[config.mk]
export PLATFORM = asap7
export DESIGN_NAME = divider_core_flat
export DESIGN_NICKNAME = d
export VERILOG_FILES = /design/src/rtl/divider_pkg.sv /design/src/rtl/divider_core_if.sv /design/src/rtl/divider_core_div_step.sv /design/src/rtl/divider_core.sv /design/src/flat_wrapper.sv
export SDC_FILE = /design/constraint.sdc
export NUM_CORES = 1
export LEC_CHECK = 0
export BUFFER_PORTS_ARGS = -buffer_cell BUFx2_ASAP7_75t_R
export CAP_MARGIN = 20
export CORE_MARGIN = 1
export CORE_UTILIZATION = 29
export CORNER = WC
export DETAILED_ROUTE_END_ITERATION = 7
export REMOVE_ABC_BUFFERS = 1
export SLEW_MARGIN = 20
export SYNTH_ARGS = -nofsm -noshare
export SYNTH_HDL_FRONTEND = slang
export SYNTH_SLANG_ARGS = --single-unit
[constraint.sdc]
# times in ps, capacitances in fF
create_clock -name Clk -period 1110 [get_ports Clk]
set_input_delay 0 -clock Clk [delete_from_list [all_inputs] [get_ports Clk]]
set_output_delay 0 -clock Clk [all_outputs]
set_load 3 [all_outputs]
[src/rtl/divider_pkg.sv]
// Shared definitions for the iterative restoring divider.
//   state_t   : control states of divider_core (IDLE, ITER, DONE)
//   WIDTH_DEF : default operand/result width
package divider_pkg;

  localparam int WIDTH_DEF = 8;

  typedef enum logic [1:0] {
    IDLE = 2'd0,
    ITER = 2'd1,
    DONE = 2'd2
  } state_t;

endpackage

[src/rtl/divider_core_if.sv]
// Operand/result bundle between the start/run controller (master) and
// divider_core (slave).
//   run                  : start request level from the controller
//   dividend, divisor    : operands, captured by the divider on accept
//   quotient, remainder  : results, valid from check until the next accept
//   check                : one-cycle completion pulse
//   busy                 : divider is in ITER or DONE
//   div_zero             : present only when DIVIDER_DIV0_FAST_EN is defined
interface divider_core_if #(parameter int WIDTH = divider_pkg::WIDTH_DEF);

  logic             run;
  logic [WIDTH-1:0] dividend;
  logic [WIDTH-1:0] divisor;
  logic [WIDTH-1:0] quotient;
  logic [WIDTH-1:0] remainder;
  logic             check;
  logic             busy;

`ifdef DIVIDER_DIV0_FAST_EN
  logic             div_zero;

  modport master (output run, dividend, divisor,
                  input  quotient, remainder, check, busy, div_zero);
  modport slave  (input  run, dividend, divisor,
                  output quotient, remainder, check, busy, div_zero);
`else
  modport master (output run, dividend, divisor,
                  input  quotient, remainder, check, busy);
  modport slave  (input  run, dividend, divisor,
                  output quotient, remainder, check, busy);
`endif

endinterface

[src/rtl/divider_core_div_step.sv]
// One combinational restoring-division iteration.
//   rem_in  : partial remainder before this step (always < divisor)
//   q_msb   : next dividend bit shifted in (MSB of the quotient shift register)
//   divisor : denominator
//   rem_out : partial remainder after this step
//   qbit    : quotient bit produced by this step
module div_step #(
  parameter int WIDTH = 8
) (
  input  logic [WIDTH-1:0] rem_in,
  input  logic             q_msb,
  input  logic [WIDTH-1:0] divisor,
  output logic [WIDTH-1:0] rem_out,
  output logic             qbit
);

  // The trial value keeps the full partial remainder plus one extra bit, so a
  // divisor with its MSB set cannot overflow the compare.
  logic [WIDTH:0]   trial;
  logic [WIDTH-1:0] diff;

  assign trial = {rem_in, q_msb};
  assign qbit  = (trial >= {1'b0, divisor});
  // When qbit is set the true difference is below divisor, so the low WIDTH
  // bits of the modular subtraction are exact.
  assign diff    = trial[WIDTH-1:0] - divisor;
  assign rem_out = qbit ? diff : trial[WIDTH-1:0];

endmodule

[src/rtl/divider_core.sv]
// Iterative restoring unsigned divider, one quotient bit per clock.
//   Clk, Reset : clock (posedge) and asynchronous active-high reset
//   bus        : divider_core_if.slave (run/operands in, results/check/busy out)
// Optional macro DIVIDER_DIV0_FAST_EN: a zero divisor skips the iterations,
// finishes in DONE right after accept and raises div_zero with the results.
//
// state | meaning
// IDLE  | waiting for run; results hold the previous operation
// ITER  | one restoring step per clock, MSB first, WIDTH steps
// DONE  | check pulse for one cycle, then back to IDLE
module divider_core
  import divider_pkg::*;
#(
  parameter  int WIDTH = WIDTH_DEF,
  localparam int CNT_W = $clog2(WIDTH + 1)
) (
  input  logic Clk,
  input  logic Reset,
  divider_core_if.slave bus
);

  state_t           state, next_state;
  logic [CNT_W-1:0] cnt;
  logic [WIDTH-1:0] q_sh, d_reg, r_reg;
  logic [WIDTH-1:0] quotient_reg, remainder_reg;
  logic             check_reg, busy_reg;
  logic [WIDTH-1:0] r_next;
  logic             qbit;
  logic             last_step;

  div_step #(.WIDTH(WIDTH)) u_step (
    .rem_in  (r_reg),
    .q_msb   (q_sh[WIDTH-1]),
    .divisor (d_reg),
    .rem_out (r_next),
    .qbit    (qbit)
  );

  assign last_step = (cnt == CNT_W'(WIDTH - 1));

  always_comb begin
    next_state = state;
    case (state)
      IDLE: begin
        if (bus.run) begin
          next_state = ITER;
`ifdef DIVIDER_DIV0_FAST_EN
          if (bus.divisor == '0) next_state = DONE;
`endif
        end
      end
      ITER:    if (last_step) next_state = DONE;
      DONE:    next_state = IDLE;
      default: next_state = IDLE;
    endcase
  end

`ifdef DIVIDER_DIV0_FAST_EN
  logic div_zero_reg;
  assign bus.div_zero = div_zero_reg;
`endif

  always_ff @(posedge Clk or posedge Reset) begin
    if (Reset) begin
      state         <= IDLE;
      cnt           <= '0;
      q_sh          <= '0;
      d_reg         <= '0;
      r_reg         <= '0;
      quotient_reg  <= '0;
      remainder_reg <= '0;
      check_reg     <= 1'b0;
      busy_reg      <= 1'b0;
`ifdef DIVIDER_DIV0_FAST_EN
      div_zero_reg  <= 1'b0;
`endif
    end else begin
      state     <= next_state;
      // Registered from next_state so check/busy come straight off flops.
      check_reg <= (next_state == DONE);
      busy_reg  <= (next_state != IDLE);
      case (state)
        IDLE: begin
          if (bus.run) begin
            q_sh  <= bus.dividend;
            d_reg <= bus.divisor;
            r_reg <= '0;
            cnt   <= '0;
`ifdef DIVIDER_DIV0_FAST_EN
            div_zero_reg <= 1'b0;
            if (bus.divisor == '0) begin
              quotient_reg  <= '1;
              remainder_reg <= bus.dividend;
              div_zero_reg  <= 1'b1;
            end
`endif
          end
        end
        ITER: begin
          q_sh  <= {q_sh[WIDTH-2:0], qbit};
          r_reg <= r_next;
          cnt   <= cnt + CNT_W'(1);
          if (last_step) begin
            quotient_reg  <= {q_sh[WIDTH-2:0], qbit};
            remainder_reg <= r_next;
          end
        end
        default: ;
      endcase
    end
  end

  assign bus.quotient  = quotient_reg;
  assign bus.remainder = remainder_reg;
  assign bus.check     = check_reg;
  assign bus.busy      = busy_reg;

endmodule

[src/flat_wrapper.sv]
// flat-port wrapper written by rule: the top's interface ports become plain ports
module divider_core_flat import divider_pkg::*;
#(
  parameter  int WIDTH = WIDTH_DEF,
  localparam int CNT_W = $clog2(WIDTH + 1)
)
  (Clk, Reset, bus_run, bus_dividend, bus_divisor, bus_quotient, bus_remainder, bus_check, bus_busy);
  divider_core_if #(.WIDTH(WIDTH)) bus_i ();
  input  logic Clk;
  input  logic Reset;
  input wire logic [$bits(bus_i.run)-1:0] bus_run;
  input wire logic [$bits(bus_i.dividend)-1:0] bus_dividend;
  input wire logic [$bits(bus_i.divisor)-1:0] bus_divisor;
  output wire logic [$bits(bus_i.quotient)-1:0] bus_quotient;
  output wire logic [$bits(bus_i.remainder)-1:0] bus_remainder;
  output wire logic [$bits(bus_i.check)-1:0] bus_check;
  output wire logic [$bits(bus_i.busy)-1:0] bus_busy;
  assign bus_i.run = bus_run;
  assign bus_i.dividend = bus_dividend;
  assign bus_i.divisor = bus_divisor;
  assign bus_quotient = bus_i.quotient;
  assign bus_remainder = bus_i.remainder;
  assign bus_check = bus_i.check;
  assign bus_busy = bus_i.busy;
  divider_core #(.WIDTH(WIDTH)) u_core (.Clk(Clk), .Reset(Reset), .bus(bus_i));
endmodule
* Word-level counts from Yosys, hierarchy flattened
Index checks and enable logic that the tools add are counted.
** Word-level totals
- Register bits :: 48
- Output and inout bits :: 18
- Input port bits :: 19
** Cells by class
- Add/sub/neg operators :: 2
- Reduce and logical (&&, ||, !) cells :: 6
- Order comparisons :: 1
- Muxes and demuxes :: 10
- Equality and inequality tests :: 4
** Operator list (number)
- $pmux W8 S2 :: 2
- $mux W8 :: 3
- $ge A9 B8 Y1 :: 1
- $pmux W4 S2 :: 1
- $sub A8 B8 Y8 :: 1
- $reduce_and A2 Y1 :: 3
- $add A4 B1 Y4 const B :: 1
- $eq A4 B3 Y1 const B :: 1
- $mux W2 :: 2
- $mux W4 :: 1
- $pmux W2 S2 :: 1
- $reduce_bool A2 Y1 :: 2
- $eq A2 B1 Y1 const B :: 1
- $eq A2 B2 Y1 const B :: 1
- $logic_not A2 Y1 :: 1
- $ne A2 B2 Y1 const B :: 1

* Logic depth before layout (Yosys ltp)
Gate-level depths: netlist of run 1.
- Word-level depth :: 4
- Mapped depth :: 9
- Mapped depth without buffers :: 8

* Cells and area by module
Synthesis of run 1 repeated with hierarchy kept, for this count alone.
** Second synthesis, totals
- Cell total of the unflattened synthesis :: 303
- Area, all modules :: 41.261 um2
** Modules (own cells, without submodules)
- divider_core :: seq. area each 17.817 um2, times used 1, cells each 216, area an instance 31.478 um2
- div_step :: seq. area each 0.000 um2, times used 1, cells each 87, area an instance 9.783 um2

* Worst setup path before layout of run 1
Ideal clock, no wire load.
- Kind :: register to register
- Start point :: reg u_core.d_reg[2]
- End point :: reg u_core.r_reg[1]
- Arrival :: 462.7 ps
- Library setup time :: 33.3 ps
- Path buffers :: 2
- Stages on the path, launching flop included :: 10
- Period minus slack after synthesis :: 495.9 ps
- Setup slack :: 614.1 ps
- Required time :: 1076.7 ps
- Cell sequence :: DFFASRHQNx1 > INVx1 > OA211x2 > AO221x1 > OA21x2 > OAI21x1 > BUFx3 > AO21x1 > AO32x1 > BUFx2
** On the way
- Word-level cells in the longest chain between the ends :: 3
** RTL lines
- start, declared :: line divider_core.sv:24 : logic [WIDTH-1:0] q_sh, d_reg, r_reg;
- start signal, assigned :: line divider_core.sv:86 : d_reg <= bus.divisor;
- $ge A9 B8 Y1 :: line divider_core_div_step.sv:23 : assign qbit = (trial >= {1'b0, divisor});
- $mux W8 :: line divider_core_div_step.sv:27 : assign rem_out = qbit ? diff : trial[WIDTH-1:0];
- $pmux W8 S2 :: line divider_core.sv:82 : case (state)
- end signal, assigned :: line divider_core.sv:101 : r_reg <= r_next;
- end, declared :: line divider_core.sv:24
No other way between the ends.
A chain may end at the register's enable or synchronous reset.

* Worst setup path after layout of run 1
- Start point :: reg u_core.state[0]
- End point :: reg u_core.remainder_reg[7] (netlist: u_core.bus.remainder[7])
** On the way
- Word-level cells in the longest chain between the ends :: 2
** RTL lines
- start, declared :: line divider_core.sv:22 : state_t state, next_state;
- start signal, assigned :: line divider_core.sv:78 : state <= next_state;
- $eq A2 B1 Y1 :: line divider_core.sv:82
- $reduce_and A2 Y1 (no line)
- end signal, assigned :: line divider_core.sv:105 : remainder_reg <= r_next;
- end, declared :: line divider_core.sv:25 : logic [WIDTH-1:0] quotient_reg, remainder_reg;
No other way between the ends.

==> results.json, run 1 <==
{
  "drv_slew": 0,
  "peakVddDrop_uv": 1152,
  "rr_worst_depth": 7,
  "numClockSinks": 47,
  "p_per_area_nw_per_um2": 5500,
  "worst-path-max-fanout": 18,
  "gr-total-overflow": 0,
  "netlist-cell-type-count": 33,
  "drcViolationCount": 0,
  "io_buffers": 36,
  "rsz0062_at_grt": "false",
  "startpoint_type": "flop",
  "holdCritPathClass": "primary input to flop",
  "ys_ff_latch": 47,
  "wl_um": 745,
  "max_freq_mhz": 1431,
  "grt_pass1_wl_um": 1236,
  "routed_via_density": 6.026,
  "clk_pin_slew_ps": 45,
  "avgSynthCellArea_um2": 0.1435,
  "vias": 2766,
  "io_pins": 37,
  "seqCellArea_um2": 17.82,
  "crit_arrival_ps": 757,
  "cts_made_buffers": 5,
  "die_x_um": 13.58,
  "grt_pass1_vias": 2673,
  "cts_max_path_buffers": 2,
  "syn_to_final_growth_pct": 22.45,
  "max-cap-violations": 0,
  "ant_nets": 0,
  "setup_violations": 0,
  "worst_setup_path_end_kind": "flop",
  "synth_area_leaders": "DFFASRHQNx1 46%, OA21x2 7.6%, INVx1 4.9%",
  "fp.dieArea_um2": 184.4,
  "fin_crit_ps": 698.7,
  "layout_commonest_cell": "BUFx2",
  "num_antenna_cells": 0,
  "fin_nets": 394,
  "finalPower_w": 0.0002620,
  "hold_depth": 5,
  "die_y_um": 13.58,
  "ys.flop_type": "DFFASRHQNx1",
  "grt_use_total_pct": 5.223,
  "reg2reg_from": "u_core.state[0]",
  "r2r_slack_ps": 411,
  "synthDominantCellAreaShare_pct": 45.80,
  "skew_ps": 6.759,
  "grt_start_max_net_pins": 27,
  "insertion_delay_ps": 86,
  "final_cell_mix": "69 x BUFx2, 47 x DFFASRHQNx1, 47 x TIEHIx1",
  "initial_core_util_pct": 29.82,
  "hold_viol": 0,
  "synth_top_cell_by_area": "DFFASRHQNx1",
  "firstDrtPassIters": 2,
  "clock-root-buffer": "BUFx4",
  "whs_ps": 7.428,
  "drtIter0Drc": 30,
  "hold_end": "u_core.q_sh[2]",
  "netlist_area_um2": 38.90,
  "num_rows": 42,
  "worst_ep_required_time_ps": 1168,
  "async_flop_share_pct": 100.0,
  "core_region_area_um2": 130.4,
  "slew_headroom_pct": 32.83,
  "wl_per_cell_um": 1.623,
  "synthCells": 271,
  "synth-seq-area-share_pct": 45.80,
  "nFillCells": 666,
  "dp_hpwl_um": 579.7,
  "hold_start": "bus_dividend[2]",
  "p_leak_nw": 401.0,
  "ys_warn_count": 1,
  "multi_input_area_um2": 17.45,
  "gp_congestion": 0.5692,
  "worst_pin_slew_ps": 215.0,
  "crit_type": "flop to flop",
  "cts-resized-gates": 0,
  "drive_gt1_share_pct": 39.20,
  "r2r-end": "u_core.bus.remainder[7]",
  "status": "complete, no violations",
  "h-tree-depth": 2,
  "fin_setup_tns_ps": 0,
  "cts_tree": "done",
  "timing.final.crit_share_pct": 62.94
}
==> critical path, cell delays in order, from the launching register on <==
cell         delay, ps
DFFASRHQNx1        171
INVx1               92
NAND2x1             79
OR2x2               90
INVx1              104
AND2x2              65
AOI22x1             20
OA31x2              45
==> cells by family after synthesis <==
kind of cell | Yosys count | synth area share (%)
adders and majority gates | 3 | 1.199
AOI/OAI and AO/OA | 83 | 24.81
DFF | 47 | 45.80
xor gates and xnor gates | 12 | 4.948
other | 1 | 0.1124
buffers and inverters | 64 | 9.220
and+or+nand+nor | 61 | 13.91
==> power breakdown <==
part	internal (W)	leakage [nW]	switching (W)
combinational	0.0000789	272	0.0000742
clock	0.00000775	13.2	0.0000139
sequential	0.0000692	115	0.0000176
total	0.000156	401	0.000106
==> final cells by class <==
| type | instances | area share [%] |
|---|---|---|
| sequential | 47 | 37.40 |
| multi-input combinational | 159 | 36.64 |
| timing repair buffer | 69 | 10.56 |
| tap | 84 | 5.142 |
| tie | 47 | 4.316 |
| inverter | 45 | 4.255 |
| clock buffer | 5 | 1.071 |
| clock inverter | 3 | 0.6122 |
==> metrics by stage <==
| step | setup WS, ps | instances | instance area, um^2 | util (%) |
|---|---|---|---|---|
| after detailed placement | 423.2 | 419 | 44.50 | 34.12 |
| after floorplan | 487.9 | 298 | 39.34 | - |
| after global placement | 435.8 | 419 | 44.50 | 34.12 |
| after global routing | 380.9 | 459 | 47.63 | 36.52 |
| after CTS | 414.1 | 458 | 47.56 | 36.46 |
| final | 411.3 | 459 | 47.63 | 36.52 |
==> worst max path at each step <==
stage	startpoint	end	slack [ps]	cells past startpoint
5_1_grt	u_core.state[0]	u_core.bus.remainder[7]	381	7
4_1_cts	u_core.state[0]	u_core.bus.remainder[7]	414	7
6_report	u_core.state[0]	u_core.bus.remainder[7]	411	7
3_5_place_dp	u_core.state[0]	u_core.bus.remainder[7]	423	7
2_1_floorplan	u_core.state[0]	u_core.bus.remainder[7]	488	7
3_3_place_gp	u_core.state[0]	u_core.bus.remainder[7]	436	7
==> Yosys cell counts, types with 2 or more instances <==
library cell	count
MAJx2	2
AOI22x1	5
BUFx2	12
NAND2x1	18
OR3x1	12
AND3x1	11
AO31x2	2
AO32x1	8
OAI21x1	6
AO21x1	13
DFFASRHQNx1	47
AND2x2	6
INVx1	44
BUFx3	5
OR2x2	8
AOI21x1	3
AO22x1	4
OA211x2	6
NOR2x1	5
OA21x2	29
AO221x1	2
XNOR2x2	12
==> what timing repair did <==
item	4_1_cts	5_1_grt
setup buffers	0	0
endpoints found under the hold margin	37	3
hold buffers	31	1
==> layer usage <==
layer / up-vias / GRT usage (%) / wire (um)
M4: 36 / 1.340 / 50
M5: 0 / 1.906 / 34
M1: 1057 / - / -
M6: 0 / 0 / 0
M2: 1551 / 11.64 / 288
M7: - / 0 / 0
M3: 122 / 10.60 / 371
Power figures use the tool's default switching activity.
==> run 2: changes to the inputs <==
==> constraint.sdc (replaced) <==
# times in ps, capacitances in fF
create_clock -name Clk -period 590 [get_ports Clk]
set_input_delay 0 -clock Clk [delete_from_list [all_inputs] [get_ports Clk]]
set_output_delay 0 -clock Clk [all_outputs]
set_load 3 [all_outputs]
==> run 2 against run 1 <==
Effect of this change:
- clock skew decreased by 1.3 ps
- sequential share of layout area decreased by 0.30 points
- clock power is 100% higher
- largest cell class unchanged
==> results.json, run 2 (synthesized netlist as in run 1, its figures left out) <==
{
  "status": "complete, no violations",
  "io_buffers": 36,
  "cts-resized-gates": 0,
  "skew_ps": 5.462,
  "holdCritPathClass": "primary input to flop",
  "p_leak_nw": 410.9,
  "fp.dieArea_um2": 184.4,
  "syn_to_final_growth_pct": 23.43,
  "final_cell_mix": "73 x BUFx2, 47 x DFFASRHQNx1, 47 x TIEHIx1",
  "worst_pin_slew_ps": 210.5,
  "wl_m2_um": 277,
  "drtIter0Drc": 73,
  "slowest_stage": "DFFASRHQNx1",
  "gr-total-overflow": 0,
  "clk_pin_slew_ps": 38,
  "vias": 2750,
  "drcViolationCount": 0,
  "clock-root-buffer": "BUFx4",
  "wl_m4_um": 53,
  "cts_made_buffers": 5,
  "pre_cts_slack_ps": 73.80,
  "startpoint_type": "flop",
  "path_cells": "INVx1 -> OA211x2 -> AO221x1 -> OA21x2 -> OAI21x1 -> AO21x1 -> AO32x1",
  "crit_arrival_ps": 577,
  "hold_viol": 0,
  "ant_nets": 0,
  "drv_slew": 0,
  "fin_nets": 398,
  "worst-path-max-fanout": 13,
  "initial_core_util_pct": 29.82,
  "worst_setup_path_end_kind": "flop",
  "cts_max_path_buffers": 2,
  "dp_cells": 425,
  "gp_congestion": 0.5355,
  "grt_pass1_wl_um": 1169,
  "h-tree-depth": 2,
  "wl_per_cell_um": 1.556,
  "timing.final.crit_share_pct": 88.36,
  "crit_type": "flop to flop",
  "io_pins": 37,
  "cts_tree": "done",
  "worst_ep_required_time_ps": 646,
  "whs_ps": 5.746,
  "peakVddDrop_uv": 1974,
  "r2r-end": "u_core.r_reg[0]",
  "core_region_area_um2": 130.4,
  "slew_headroom_pct": 34.22,
  "drive_gt1_share_pct": 39.68,
  "grt_use_total_pct": 4.960,
  "hold_end": "u_core.state[0]",
  "hold_depth": 3,
  "die_y_um": 13.58,
  "r2r_slack_ps": 69,
  "finalNonFillerCells": 462,
  "grt_start_max_net_pins": 32,
  "insertion_delay_ps": 83,
  "numClockSinks": 47,
  "setup_violations": 0,
  "nFillCells": 653,
  "hold_start": "bus_run",
  "rsz0062_at_grt": "false",
  "layout_commonest_cell": "BUFx2",
  "p_per_area_nw_per_um2": 10320,
  "route.m3.wl_um": 356,
  "reg2reg_from": "u_core.d_reg[2]",
  "cpPeakStageDelay_ps": 117,
  "die_x_um": 13.58,
  "rr_worst_depth": 7,
  "routed_via_density": 5.952,
  "wl_um": 719,
  "num_antenna_cells": 0,
  "fin_crit_ps": 521.3,
  "dp_hpwl_um": 554.6,
  "grt_pass1_vias": 2564,
  "firstDrtPassIters": 4,
  "fin_ws_ps": 68.67,
  "num_rows": 42,
  "max-cap-violations": 0,
  "max_freq_mhz": 1918
}
-- run 2: cell count changes in the layout (fill, tap and decap cells not counted), sizes merged --
cell,change
BUF,+6
INV,-3
-- run 2: layout make-up --
cell class | instances | area [um^2] | share of cell area [%]
flip-flops and latches | 47 | 17.82 | 37.11
clock buffers | 7 | 0.8894 | 1.852
repair buffers | 73 | 5.322 | 11.08
multi-input cells | 159 | 17.45 | 36.35
tie cells | 47 | 2.056 | 4.282
inverters | 45 | 2.027 | 4.221
well taps | 84 | 2.449 | 5.102
-- run 2: per-layer routing --
| metal | up-vias | share of wire [%] | global-route usage [%] |
|---|---|---|---|
| M2 | 1505 | 39 | 11.06 |
| M1 | 1064 | - | - |
| M7 | - | 0 | 0 |
| M4 | 34 | 7.4 | 1.077 |
| M3 | 147 | 50 | 10.01 |
| M6 | 0 | 0 | 0 |
| M5 | 0 | 4.5 | 2.090 |
-- run 2: how the worst max path moves through the flow --
| stage | from | depth (start not counted) | end |
|---|---|---|---|
| global placement | u_core.d_reg[2] | 7 | u_core.r_reg[0] |
| global route | u_core.d_reg[2] | 7 | u_core.r_reg[0] |
| floorplan | u_core.state[0] | 7 | u_core.bus.remainder[7] |
| finish | u_core.d_reg[2] | 7 | u_core.r_reg[0] |
| detailed placement | u_core.d_reg[2] | 7 | u_core.r_reg[0] |
| CTS | u_core.d_reg[2] | 7 | u_core.r_reg[0] |
-- run 2: power breakdown --
group          switching [W]  internal (W)  total (W)
Sequential         0.0000293      0.000130   0.000160
Clock              0.0000223     0.0000220  0.0000444
Combinational       0.000141      0.000150   0.000291
Total               0.000193      0.000302   0.000495
-- run 2: stage by stage --
step | area [um^2] | TNS [ps] | total power (W) | utilization, %
after floorplan | 39.34 | -32.08 | 0.0004020 | -
after global placement | 44.94 | 0 | 0.0004474 | 34.45
after detailed placement | 44.94 | 0 | 0.0004490 | 34.45
after CTS | 48.01 | 0 | 0.0004975 | 36.81
after global routing | 48.01 | 0 | 0.0005155 | 36.81
final | 48.01 | 0 | 0.0004953 | 36.81
-- run 2: critical path, delay by kind of cell, from the launching register on --
kind | cells | cell delay (ps)
buffers and inverters | 1 | 35
DFF | 1 | 117
AOI/OAI and AO/OA | 6 | 341
-- run 2: timing repair --
| item | CTS | global route |
|---|---|---|
| hold buffers | 30 | 0 |
| hold endpoints to repair | 46 | 0 |
| setup buffers | 0 | 0 |
==> run 3: changes to the inputs <==
--- a/config.mk
+++ b/config.mk
@@ -11,6 +11,7 @@
 export CORE_UTILIZATION = 29
 export CORNER = WC
 export DETAILED_ROUTE_END_ITERATION = 7
+export HOLD_SLACK_MARGIN = 10.0
 export REMOVE_ABC_BUFFERS = 1
 export SLEW_MARGIN = 20
 export SYNTH_ARGS = -nofsm -noshare
==> run 3 against run 2 <==
Effect of this change:
- cell area up 1.2%
- global-route usage is essentially flat
- largest cell class unchanged
- sequential share of layout area shrank 0.45 points
- register-to-register slack hardly changed
==> results.json, run 3 (synthesized netlist as in run 1, its figures left out) <==
{
  "io_pins": 37,
  "peakVddDrop_uv": 1963,
  "ant_nets": 0,
  "dp_cells": 425,
  "finalPower_w": 0.0004978,
  "fin_area_um2": 48.60,
  "insertion_delay_ps": 83,
  "numClockSinks": 47,
  "holdCritPathClass": "primary input to flop",
  "worst-path-max-fanout": 13,
  "gp_congestion": 0.5355,
  "timing.final.crit_share_pct": 88.57,
  "clk_pin_slew_ps": 38,
  "syn_to_final_growth_pct": 24.93,
  "crit_arrival_ps": 578,
  "drv_slew": 0,
  "firstDrtPassIters": 4,
  "cts_max_path_buffers": 2,
  "hold_viol": 0,
  "crit_type": "flop to flop",
  "final_cell_mix": "81 x BUFx2, 47 x DFFASRHQNx1, 47 x TIEHIx1",
  "h-tree-depth": 2,
  "die_y_um": 13.58,
  "worst_setup_path_end_kind": "flop",
  "startpoint_type": "flop",
  "grt_start_max_net_pins": 32,
  "status": "complete, no violations",
  "initial_core_util_pct": 29.82,
  "fin_crit_ps": 522.6,
  "layout_commonest_cell": "BUFx2",
  "grt_pass1_vias": 2591,
  "io_buffers": 36,
  "core_region_area_um2": 130.4,
  "cts_made_buffers": 5,
  "cts_tree": "done",
  "dp_hpwl_um": 554.6,
  "rsz0062_at_grt": "false",
  "grt_use_total_pct": 4.987,
  "max_freq_mhz": 1914,
  "gr-total-overflow": 0,
  "drtIter0Drc": 76,
  "num_antenna_cells": 0,
  "whs_ps": 12.46,
  "num_rows": 42,
  "p_leak_nw": 422.5,
  "slew_headroom_pct": 35.66,
  "p_per_area_nw_per_um2": 10240,
  "place_area_um2": 44.94,
  "setup_violations": 0,
  "grt_pass1_wl_um": 1179,
  "fin_setup_tns_ps": 0,
  "worst_pin_slew_ps": 205.9,
  "skew_ps": 5.454,
  "vias": 2767,
  "wl_um": 729,
  "cts-resized-gates": 0,
  "drive_gt1_share_pct": 40.93,
  "finalNonFillerCells": 470,
  "routed_via_density": 5.887,
  "worst_ep_required_time_ps": 645,
  "max-cap-violations": 0,
  "die_x_um": 13.58,
  "clock-root-buffer": "BUFx4",
  "wl_per_cell_um": 1.551,
  "fp.dieArea_um2": 184.4,
  "drcViolationCount": 0,
  "fin_nets": 406
}
-- run 3: changes by cell type in the layout (fill, tap and decap cells not counted), sizes merged --
cell	change
BUF	+8
-- run 3: metrics by stage --
step | setup slack, ps | utilization, %
after global routing | 49.94 | 37.26
after detailed placement | 73.80 | 34.45
final | 67.43 | 37.26
after global placement | 82.35 | 34.45
after CTS | 68.82 | 37.15
after floorplan | -32.08 | -
-- run 3: worst max-delay path, stage by stage (launching register included) --
cell	delay [ps]
DFFASRHQNx1	117
INVx1	35
OA211x2	52
AO221x1	54
OA21x2	53
OAI21x1	82
AO21x1	59
AO32x1	40
-- run 3: layout make-up --
cell class                      instances  area (um^2)
Sequential cell                        47        17.82
Clock buffer                            7       0.8894
Tie cell                               47        2.056
Inverter                               45        2.027
Tap cell                               84        2.449
Timing Repair Buffer                   81        5.905
Multi-Input combinational cell        159        17.45
Fill cell                             647        81.84
-- run 3: report_power, final --
group	internal, W	total [W]	switching [W]
combinational	0.000152	0.000294	0.000142
sequential	0.000130	0.000160	0.0000293
clock	0.0000220	0.0000442	0.0000222
-- run 3: final timing paths --
| path | from | cells after the start | endpoint | slack, ps |
|---|---|---|---|---|
| setup / recovery | u_core.d_reg[2] | 7 | u_core.r_reg[0] | 67 |
| hold / removal | bus_dividend[6] | 5 | u_core.q_sh[6] | 12 |
| setup reg to reg | u_core.d_reg[2] | 7 | u_core.r_reg[0] | 67 |
| hold reg to reg | u_core.q_sh[2] | 1 | u_core.q_sh[2] | 94 |
| max in group asynchronous | Reset | 5 | u_core.bus.quotient[5] | 414 |
| min in group asynchronous | Reset | 4 | u_core.bus.remainder[6] | 14 |
-- run 3: layer usage --
layer	wire (um)	vias up	track usage (%)
M7	0	-	0
M6	0	0	0
M5	32	0	1.998
M4	52	31	1.099
M3	365	127	10.14
M2	278	1529	11.10
M1	-	1080	-
-- run 3: repair_timing --
item,in CTS,in global routing
hold endpoints to repair,47,2
hold buffers,36,2
setup buffers,0,0
